[config.mk]
export PLATFORM = asap7
export DESIGN_NAME = conv2d_engine
export DESIGN_NICKNAME = d
export VERILOG_FILES = /design/src/rtl/snn_mem_pkg.sv /design/src/rtl/conv_mac_sat.sv /design/src/rtl/conv2d_engine.sv
export SDC_FILE = /design/constraint.sdc
export NUM_CORES = 2
export LEC_CHECK = 0
export BUFFER_PORTS_ARGS = -buffer_cell BUFx4_ASAP7_75t_R
export CAP_MARGIN = 5
export CORE_MARGIN = 3
export CORE_UTILIZATION = 47
export CORNER = WC
export CTS_BUF_LIST = BUFx16f_ASAP7_75t_R
export DETAILED_ROUTE_END_ITERATION = 10
export PLACE_DENSITY = 0.71
export SYNTH_ARGS = -nofsm -noshare
export SYNTH_HDL_FRONTEND = slang
export SYNTH_SLANG_ARGS = --single-unit
[constraint.sdc]
# times in ps, capacitances in fF
create_clock -name clk -period 2400 [get_ports clk]
set_clock_uncertainty 20 [all_clocks]
set_input_delay 360 -clock clk [delete_from_list [all_inputs] [get_ports clk]]
set_output_delay 360 -clock clk [all_outputs]
set_load 2 [all_outputs]
[src/rtl/snn_mem_pkg.sv]
// Shared constants, state encoding and saturation helper for the SNN layer datapath.
// Contents:
//   ADDR_W, DATA_W, ACC_W, FRAC_BITS, KMAX  - datapath sizing
//   DIM_W, KDIM_W                            - widths of map and kernel dimension fields
//   conv_state_t                             - convolution engine FSM states
//   sat16()                                  - clamp an accumulator value to the signed 16-bit range
package snn_mem_pkg;

  localparam int ADDR_W    = 12;
  localparam int DATA_W    = 16;
  localparam int ACC_W     = 40;
  localparam int FRAC_BITS = 8;
  localparam int KMAX      = 7;
  localparam int DIM_W     = 6;
  localparam int KDIM_W    = 3;

  localparam logic signed [ACC_W-1:0] SAT_MAX = 40'sd32767;
  localparam logic signed [ACC_W-1:0] SAT_MIN = -40'sd32768;

  typedef enum logic [2:0] {
    IDLE  = 3'd0,
    SETUP = 3'd1,
    MAC   = 3'd2,
    DRAIN = 3'd3,
    WRITE = 3'd4
  } conv_state_t;

  function automatic logic signed [DATA_W-1:0] sat16(input logic signed [ACC_W-1:0] v);
    logic signed [DATA_W-1:0] res;
    if (v > SAT_MAX) begin
      res = 16'sh7fff;
    end else if (v < SAT_MIN) begin
      res = 16'sh8000;
    end else begin
      res = v[DATA_W-1:0];
    end
    return res;
  endfunction

endpackage

[src/rtl/conv_mac_sat.sv]
// Multiply-accumulate with Q-format rescale, saturation and optional ReLU.
// Ports:
//   clk, reset   - clock, synchronous active-high reset
//   clear_i      - load the accumulator with zero this cycle
//   en_i         - add a_i*b_i into the accumulator this cycle
//   a_i, b_i     - signed operands
//   relu_en_i    - clamp negative results to zero
//   result_o     - sat(acc_next >>> FRAC_BITS), ReLU applied after saturation
// result_o is derived from the next accumulator value, so the cycle that folds in
// the final product can also capture the finished output.
module conv_mac_sat
  import snn_mem_pkg::*;
(
  input  logic                     clk,
  input  logic                     reset,
  input  logic                     clear_i,
  input  logic                     en_i,
  input  logic signed [DATA_W-1:0] a_i,
  input  logic signed [DATA_W-1:0] b_i,
  input  logic                     relu_en_i,
  output logic signed [DATA_W-1:0] result_o
);

  logic signed [ACC_W-1:0]    acc_q;
  logic signed [ACC_W-1:0]    acc_d;
  logic signed [ACC_W-1:0]    shifted;
  logic signed [2*DATA_W-1:0] prod;
  logic signed [DATA_W-1:0]   sat_val;

  // Next accumulator value and the rescaled/saturated result derived from it.
  always_comb begin
    prod  = a_i * b_i;
    acc_d = acc_q;
    if (clear_i) begin
      acc_d = '0;
    end else if (en_i) begin
      acc_d = acc_q + $signed({{(ACC_W-2*DATA_W){prod[2*DATA_W-1]}}, prod});
    end else begin
      acc_d = acc_q;
    end
    shifted  = acc_d >>> FRAC_BITS;
    sat_val  = sat16(shifted);
    result_o = (relu_en_i && sat_val[DATA_W-1]) ? '0 : sat_val;
  end

  // Accumulator register.
  always_ff @(posedge clk) begin
    if (reset) begin
      acc_q <= '0;
    end else begin
      acc_q <= acc_d;
    end
  end

endmodule

[src/rtl/conv2d_engine.sv]
// Valid-mode, stride-1 2D convolution of one signed Q8 feature map with one KxK kernel.
// Ports:
//   clk, reset                         - clock, synchronous active-high reset
//   start / done                       - run request (sampled in IDLE) / 1 when idle
//   relu_en                            - clamp negative outputs to zero
//   src_start_address, src_row_size,
//   src_col_size                       - input map base, rows (H), cols (W, also row stride)
//   src_address / src_readdata         - input read port, data one cycle after address
//   kern_start_address, kern_size      - kernel base and side K (row-major KxK)
//   kern_address / kern_readdata       - kernel read port, data one cycle after address
//   dest_start_address                 - output map base
//   dest_address, dest_writedata,
//   dest_write_en                      - output write port, one strobe per output, row-major
module conv2d_engine
  import snn_mem_pkg::*;
(
  input  logic              clk,
  input  logic              reset,
  input  logic              start,
  output logic              done,
  input  logic              relu_en,
  input  logic [ADDR_W-1:0] src_start_address,
  input  logic [DIM_W-1:0]  src_row_size,
  input  logic [DIM_W-1:0]  src_col_size,
  output logic [ADDR_W-1:0] src_address,
  input  logic [DATA_W-1:0] src_readdata,
  input  logic [ADDR_W-1:0] kern_start_address,
  input  logic [KDIM_W-1:0] kern_size,
  output logic [ADDR_W-1:0] kern_address,
  input  logic [DATA_W-1:0] kern_readdata,
  input  logic [ADDR_W-1:0] dest_start_address,
  output logic [ADDR_W-1:0] dest_address,
  output logic [DATA_W-1:0] dest_writedata,
  output logic              dest_write_en
);

  conv_state_t       state_q;
  logic              done_q, we_q, relu_q;
  logic [DATA_W-1:0] wd_q;
  logic [ADDR_W-1:0] src_addr_q, kern_addr_q, dest_addr_q;
  logic [ADDR_W-1:0] src_base_q, kern_base_q, dest_base_q;
  logic [DIM_W-1:0]  h_q, w_q, oh_q, ow_q, r_q, c_q;
  logic [KDIM_W-1:0] k_q, i_q, j_q;

  logic              tap_last, out_last, k_bad, mac_clear, mac_en;
  logic [KDIM_W-1:0] i_nx, j_nx;
  logic [DIM_W-1:0]  r_nx, c_nx;
  logic signed [DATA_W-1:0] mac_result;

  function automatic logic [ADDR_W-1:0] map_addr(input logic [ADDR_W-1:0] base,
                                                  input logic [DIM_W-1:0]  row,
                                                  input logic [DIM_W-1:0]  stride,
                                                  input logic [DIM_W-1:0]  col);
    return base + ADDR_W'(row) * ADDR_W'(stride) + ADDR_W'(col);
  endfunction

  // Next kernel tap (j fastest), next output position (c fastest) and size check.
  always_comb begin
    tap_last = (i_q == k_q - 3'd1) && (j_q == k_q - 3'd1);
    if (j_q == k_q - 3'd1) begin
      j_nx = '0;
      i_nx = i_q + 3'd1;
    end else begin
      j_nx = j_q + 3'd1;
      i_nx = i_q;
    end
    out_last = (r_q == oh_q - 6'd1) && (c_q == ow_q - 6'd1);
    if (c_q == ow_q - 6'd1) begin
      c_nx = '0;
      r_nx = r_q + 6'd1;
    end else begin
      c_nx = c_q + 6'd1;
      r_nx = r_q;
    end
    k_bad = (k_q == 3'd0) || ({1'b0, k_q} > 4'(KMAX)) ||
            ({3'b0, k_q} > h_q) || ({3'b0, k_q} > w_q);
    // Read data lags the address by one cycle: the first MAC cycle of an output has
    // nothing valid to add, so it clears; DRAIN adds the last tap.
    mac_clear = (state_q == MAC) && (i_q == 3'd0) && (j_q == 3'd0);
    mac_en    = ((state_q == MAC) && !mac_clear) || (state_q == DRAIN);
  end

  conv_mac_sat u_mac (
    .clk       (clk),
    .reset     (reset),
    .clear_i   (mac_clear),
    .en_i      (mac_en),
    .a_i       ($signed(src_readdata)),
    .b_i       ($signed(kern_readdata)),
    .relu_en_i (relu_q),
    .result_o  (mac_result)
  );

  // Control FSM, tap/output counters, address generators and write register.
  always_ff @(posedge clk) begin
    if (reset) begin
      state_q     <= IDLE;
      done_q      <= 1'b1;
      we_q        <= 1'b0;
      wd_q        <= '0;
      relu_q      <= 1'b0;
      src_addr_q  <= src_start_address;
      kern_addr_q <= kern_start_address;
      dest_addr_q <= dest_start_address;
      src_base_q  <= '0;
      kern_base_q <= '0;
      dest_base_q <= '0;
      h_q  <= '0;  w_q  <= '0;  oh_q <= '0;  ow_q <= '0;
      r_q  <= '0;  c_q  <= '0;  k_q  <= '0;  i_q  <= '0;  j_q <= '0;
    end else begin
      we_q <= 1'b0;
      case (state_q)
        IDLE: begin
          if (start) begin
            state_q     <= SETUP;
            done_q      <= 1'b0;
            relu_q      <= relu_en;
            src_base_q  <= src_start_address;
            kern_base_q <= kern_start_address;
            dest_base_q <= dest_start_address;
            h_q         <= src_row_size;
            w_q         <= src_col_size;
            k_q         <= kern_size;
          end
        end
        SETUP: begin
          r_q <= '0;
          c_q <= '0;
          i_q <= '0;
          j_q <= '0;
          if (k_bad) begin
            state_q <= IDLE;
            done_q  <= 1'b1;
          end else begin
            oh_q        <= h_q - {3'b0, k_q} + 6'd1;
            ow_q        <= w_q - {3'b0, k_q} + 6'd1;
            src_addr_q  <= src_base_q;
            kern_addr_q <= kern_base_q;
            state_q     <= MAC;
          end
        end
        MAC: begin
          if (tap_last) begin
            state_q <= DRAIN;
          end else begin
            i_q         <= i_nx;
            j_q         <= j_nx;
            src_addr_q  <= map_addr(src_base_q, r_q + {3'b0, i_nx}, w_q, c_q + {3'b0, j_nx});
            kern_addr_q <= map_addr(kern_base_q, {3'b0, i_nx}, {3'b0, k_q}, {3'b0, j_nx});
          end
        end
        DRAIN: begin
          state_q     <= WRITE;
          we_q        <= 1'b1;
          wd_q        <= mac_result;
          dest_addr_q <= map_addr(dest_base_q, r_q, ow_q, c_q);
        end
        WRITE: begin
          if (out_last) begin
            state_q <= IDLE;
            done_q  <= 1'b1;
          end else begin
            r_q         <= r_nx;
            c_q         <= c_nx;
            i_q         <= '0;
            j_q         <= '0;
            src_addr_q  <= map_addr(src_base_q, r_nx, w_q, c_nx);
            kern_addr_q <= kern_base_q;
            state_q     <= MAC;
          end
        end
        default: begin
          state_q <= IDLE;
          done_q  <= 1'b1;
        end
      endcase
    end
  end

  assign done           = done_q;
  assign src_address    = src_addr_q;
  assign kern_address   = kern_addr_q;
  assign dest_address   = dest_addr_q;
  assign dest_writedata = wd_q;
  assign dest_write_en  = we_q;

endmodule

Yosys cells after proc, flatten, opt, wreduce, memory -nomap -nowiden:

Cells that the tools add are included.

* add/subtract/negate cells: 22
* $mul: 5
* divide/modulo/power cells: 0
* magnitude comparators: 4
* equality and inequality tests: 17
* shift operators: 0
* multiplexer cells: 40
* bitwise gates (word level): 2
* reductions and logical operators: 27

Operators by type and width (count)
* two-way mux 12 bit: 10
* two-way mux 40 bit: 2
* case mux 12 bit (3 select lines): 2
* adder 12 x 6 -> 12 bit: 4
* two-way mux 16 bit: 3
* adder 40 x 32 -> 40 bit: 1
* adder 12 bit: 3
* multiplier 6 x 6 -> 12 bit: 3
* > comparator 32 x 16 -> 1 bit (second input constant): 1
* less-than comparator 32 x 16 -> 1 bit (second input constant): 1
* multiplier 16 x 16 -> 32 bit: 1
* adder 6 x 1 -> 6 bit (second input constant): 4
* two-way mux 6 bit: 4
* case mux 6 bit (2 select lines): 2
* two-way mux 3 bit: 7
* case mux 3 bit (3 select lines): 2
* case mux 3 bit (5 select lines): 1
* adder 12 x 3 -> 12 bit: 1
* adder 6 x 3 -> 6 bit: 2
* equality test 6 bit: 2
* > comparator 3 x 6 -> 1 bit: 2
* zero test 3 bit: 4
* != test 2 bit (second input constant): 6
* subtractor 6 x 1 -> 6 bit (second input constant): 2
* other kinds (23): 47

* bits in registers: 179
* latch bits: 0
* RAM bits: 0
* memory bits (read-only): 0
* input port bits: 87
* output and inout bits: 54
* word-level logic and storage cells: 139
* memories: 0

Logic depth before layout (Yosys ltp):

* depth in word-level cells: 13
* mapped depth: 33
* gate-level depth less buffers: 32

Hierarchy:

Synthesis repeated with hierarchy kept, for this count alone.

* cell total of the unflattened synthesis: 3654
* area total of the unflattened synthesis: 415.763 sq um

Modules (own cells, without submodules)
* conv_mac_sat: instances 1, cells each 2044, area an instance 221.018 sq um, seq. area each 11.664 sq um
* conv2d_engine: instances 1, cells each 1610, area an instance 194.745 sq um, seq. area each 40.532 sq um

Worst setup path before layout:

OpenSTA, ideal clock, no wires.

* path type: input port to flip-flop
* start: input port kern_readdata[2]
* end: register wd_q[10], in the netlist dest_writedata[10]
* arrival time: 1967.8 ps
* setup slack: 384.9 ps
* stages: 28
* path buffers: 4
* cell sequence: BUFx2 > XNOR2x2 > XNOR2x2 > AND2x2 > BUFx2 > OA21x2 > AO21x1 > NAND2x1 > FAx1 > INVx1 > FAx1 > FAx1 > INVx1 > FAx1 > XOR2x2 > NAND2x1 > OA21x2 > AO21x1 > OA211x2 > AO221x1 > AO211x2 > OR5x1 > OR5x1 > OR5x1 > NAND2x2 > BUFx6f > AO32x1 > BUFx3

* cells in the longest elaborated chain, start to end: 9
* elaborated cells on any way between the ends: 10
* those cells by class: add/sub (1); mul (1); order compare (2); mux (5); reduce/logical (1)

Ends and longest elaborated chain
* start, declared: RTL line conv2d_engine.sv:30 `input logic [DATA_W-1:0] kern_readdata,`
* multiplier 16 x 16 -> 32 bit *: RTL line conv_mac_sat.sv:32 `prod = a_i * b_i;`
* adder 40 x 32 -> 40 bit *: RTL line conv_mac_sat.sv:37 `acc_d = acc_q + $signed({{(ACC_W-2*DATA_W){prod[2*DATA_W-1]}}, prod});`
* two-way mux 40 bit *: RTL line conv_mac_sat.sv:36 `end else if (en_i) begin`
* two-way mux 40 bit *: RTL line conv_mac_sat.sv:34 `if (clear_i) begin`
* less-than comparator 32 x 16 -> 1 bit: RTL line snn_mem_pkg.sv:32 `end else if (v < SAT_MIN) begin`
* two-way mux 16 bit: RTL line snn_mem_pkg.sv:32
* two-way mux 16 bit *: RTL line snn_mem_pkg.sv:30 `if (v > SAT_MAX) begin`
* logical AND 1 bit: RTL line conv_mac_sat.sv:43 `result_o = (relu_en_i && sat_val[DATA_W-1]) ? '0 : sat_val;`
* two-way mux 16 bit *: RTL line conv_mac_sat.sv:43
* end signal, assigned: RTL line conv2d_engine.sv:155 `wd_q <= mac_result;`
* end, declared: RTL line conv2d_engine.sv:39 `logic [DATA_W-1:0] wd_q;`

Mark *: on every way between the ends. The rest lies on a longest branch, timed or not.
A chain may end at the register's enable or synchronous reset.

Worst setup path in the final report:

* start: input port src_readdata[15]
* end: register wd_q[14], in the netlist dest_writedata[14]

* cells in the longest elaborated chain, start to end: 9
* elaborated cells on any way between the ends: 10
* those cells by class: add/sub (1); mul (1); order compare (2); mux (5); reduce/logical (1)

Ends and longest elaborated chain
* start, declared: RTL line conv2d_engine.sv:26 `input logic [DATA_W-1:0] src_readdata,`
* multiplier 16 x 16 -> 32 bit *: RTL line conv_mac_sat.sv:32
* adder 40 x 32 -> 40 bit *: RTL line conv_mac_sat.sv:37
* two-way mux 40 bit *: RTL line conv_mac_sat.sv:36
* two-way mux 40 bit *: RTL line conv_mac_sat.sv:34
* less-than comparator 32 x 16 -> 1 bit: RTL line snn_mem_pkg.sv:32
* two-way mux 16 bit: RTL line snn_mem_pkg.sv:32
* two-way mux 16 bit *: RTL line snn_mem_pkg.sv:30
* logical AND 1 bit: RTL line conv_mac_sat.sv:43
* two-way mux 16 bit *: RTL line conv_mac_sat.sv:43

Marks and branches as above.

==> summary.txt <==
Drt
  – Routed Antenna Nets: 0
  – Pre-Repair DR Iteration Count: 4
  – Final WL: 8.47 mm
  – Post-route DRC: 0
  – Routed wire length per instance: 2.30 um
  – Top routing layer in use: M5
  – DRT M2 WL: 3.14 mm
  – M4 routed WL: 1.01 mm
  – Vias: 26400
  – Routed wl M3: 4.12 mm
  – Via-to-Cell Ratio: 7.18
  – Iter 0 DRT Violations: 665

Clocking
  – CTS buffer count: 17
  – Clk buf depth: 2
  – Clock slew at reported path FFs: 19 ps
  – Clock Tree Root: BUFx16f
  – Clock Sinks: 179
  – Hold-fix buffer count after cts: 0
  – H-tree depth: 4
  – Setup bufs post-CTS: 0
  – TritonCTS clock tree: done
  – Insertion delay to the later sink of the worst-skew pair: 96 ps
  – Cts repair resizes: 0

Yosys
  – Largest family of logic cells by synthesized area: adder cells
  – Yosys top cell area share: 21.0%
  – Simple-gate share of the synthesized area: 22.8%
  – Synth Cell Area: 394 um2
  – Top cell type by total area after synthesis: FAx1
  – Synth warn: 1
  – Distinct cells, synth: 44
  – Post-synthesis adder-cell area fraction: 23.6%
  – Yosys reg bits: 179
  – Mapped Cells: 3475
  – Area contributors post-synth: FAx1, DFFHQNx1, XNOR2x2
  – Synth Area per Inst: 0.113 um2
  – Post-Synthesis Net Count: 3967
  – Compound-gate portion of the synthesized area: 13.6%
  – Seq/Total Area, Yosys: 13.3%
  – Xor/xnor share of the synthesized area: 13.6%

Pwr
  – Seq pwr share: 7.1%
  – Pint: 0.615 mW
  – Power Density: 2920 nW/um2
  – Sw Pwr: 0.567 mW
  – Gate power share: 86.5%
  – VDD IR max: 3520 uV
  – Clk pwr share: 6.5%
  – Switching Share: 47.8%
  – Pwr Total: 1.19 mW
  – Leakage: 4670 nW

Timing
  – Final WS setup: 420 ps
  – RSZ-0062 raised after global routing: no
  – Final period util: 82.5%
  – WHS: 80.6 ps
  – Final Setup Violations: 0
  – Max-slew violations: 0
  – F_max: 505 MHz
  – Total negative slack: 0 ps
  – Fin crit period: 1980 ps
  – Final Hold Violating Endpoints: 0
  – Slew Limit Headroom: 8.03%
  – Least-Margin Pin Slew: 294 ps

Critical path
  – Worst EP required: 2439 ps
  – Critical path arrival: 2019 ps
  – Critical Path Start Type: input port
  – Kind of end point of the critical path: flip-flop
  – Crit path kind: in2reg
  – Max FO, Critical Path: 29

Status
  – Status: finished clean

GRT
  – All-Layer GR Usage: 8.40%
  – First-pass GRT wire length: 13.4 mm
  – Grt total ovfl: 0
  – Largest net degree at the start of global routing: 80
  – Vias in the first global route: 25000

Floorplan
  – # rows: 106
  – Die height: 34.9 um
  – IO Pins: 141
  – Die X: 34.9 um
  – Core area: 827 um2
  – Area of the die: 1220 um2
  – Initial Utilization: 47.6%

Place
  – IO buf count: 140
  – Final GP Congestion: 0.593
  – DP Worst Slack: 310 ps
  – Dpl cell area: 399 um2
  – Placed Cells: 3646
  – Final HPWL DP: 7.01 mm

Cells and area
  – Area grow syn2layout: 3.25%
  – Fin area: 407 um2
  – Share of layout cells above drive strength 1: 35.5%
  – Nets: 3893
  – Layout Cells excl Fill: 3680
  – Final core utilization: 49.2%
  – Ant. Diodes: 0

Job
  – Max-cap viol count: 0

Min path
  – Min-Delay Path Class: reg2reg
[power by group through the flow]
stage                     sequential [mW]  clock, mW  combinational (mW)
after global routing               0.0841     0.0794                1.07
after detailed placement           0.0857          0                1.02
after global placement             0.0857          0                1.02
after CTS                          0.0838     0.0774                1.02
final                              0.0837     0.0770                1.03
after floorplan                    0.0836          0               0.928
[synth_stat cells, drive strengths merged]
| master | instances |
|---|---|
| OR2 | 89 |
| NAND3 | 8 |
| AOI22 | 4 |
| AND5 | 7 |
| AO222 | 2 |
| INV | 744 |
| FA | 405 |
| OA31 | 1 |
| OAI21 | 27 |
| OR3 | 74 |
| BUF | 259 |
| XOR2 | 109 |
| OA21 | 73 |
| OAI22 | 3 |
| AO211 | 6 |
| NOR2 | 208 |
| AND4 | 26 |
| AO22 | 10 |
| OA22 | 6 |
| AND3 | 68 |
| OA211 | 114 |
| AOI21 | 17 |
| XNOR2 | 226 |
| OR5 | 7 |
| NAND2 | 198 |
| AOI211 | 15 |
| OA33 | 1 |
| MAJ | 78 |
| AO31 | 4 |
| AO221 | 31 |
| AO32 | 20 |
| NOR3 | 3 |
| OR4 | 17 |
| AND2 | 301 |
| DFFHQN | 179 |
| AO21 | 135 |
[area by class of cell]
| class | count | area (um2) |
|---|---|---|
| repair buffers | 166 | 16.3 |
| well taps | 266 | 7.76 |
| fillers | 4334 | 420 |
| inverters | 744 | 32.6 |
| flip-flops and latches | 179 | 52.2 |
| multi-input cells | 2293 | 290 |
| clock buffers | 20 | 6.42 |
| clock inverters | 12 | 1.30 |
[layer usage]
layer,vias to the layer above,GRT usage [%]
M1,9585,-
M2,15200,19.6
M3,1490,16.8
M4,126,2.90
M5,0,1.32
M6,0,0
M7,-,0
[path summary, 6_finish.rpt]
path,from,end,slack (ps),cells after the start
worst max-delay path,src_readdata[15],dest_writedata[14],420,26
worst min-delay path,dest_writedata[7],dest_writedata[7],81,2
worst max register to register,k_q[1],src_address[11],430,31
worst min register to register,dest_writedata[7],dest_writedata[7],81,2
[layout by cell type (no fill, tap or decap), types with 3 or more instances in the layout]
cell type	count
OA21x2	73
XOR2x2	109
OA22x2	6
FAx1	405
BUFx16f	20
BUFx4	139
AO22x1	10
AND4x1	25
INVx2	7
BUFx2	23
DFFHQNx1	179
OR3x1	74
AOI21x1	17
INVx1	743
OR4x1	17
AO211x2	6
NOR3x1	3
AO32x1	19
AO31x2	4
OAI21x1	27
AND5x1	7
XNOR2x2	225
OR5x1	7
MAJx2	78
BUFx5	3
NAND2x1	197
OAI22x1	3
AOI211x1	15
AND3x1	68
AND2x2	300
AOI22x1	4
NOR2x1	208
NAND3x1	8
AO221x1	31
AO21x1	133
OR2x2	89
OA211x2	114
[kinds of logic after synthesis]
group / count (synthesis)
xor gates and xnor gates: 335
AOI/OAI and AO/OA: 469
buffers and inverters: 1003
adders and majority gates: 483
and+or+nand+nor: 1006
DFF: 179
[state kept, by name, summed over array words and instances (netlist names), 3 cells and up]
name	count
u_mac.acc_q	40
c_q	6
src_address	12
kern_base_q	12
i_q	3
h_q	6
j_q	3
state_q	3
w_q	6
ow_q	6
k_q	3
dest_address	12
dest_writedata	16
kern_address	12
oh_q	6
r_q	6
src_base_q	12
dest_base_q	12
[critical path: stages]
cell,delay (ps)
BUFx4,66
AND2x2,118
INVx2,129
FAx1,141
FAx1,87
INVx1,30
FAx1,63
INVx1,27
FAx1,60
INVx1,29
FAx1,126
XOR2x2,85
NAND2x1,22
OA21x2,40
OA21x2,37
OA21x2,35
OA22x2,44
AND4x1,27
AO21x2,51
AND4x1,35
OR3x1,53
OR5x1,71
OR5x1,75
OR5x1,83
NAND2x2,50
AO221x1,56
No activity file was read; power rests on OpenSTA's default activity.
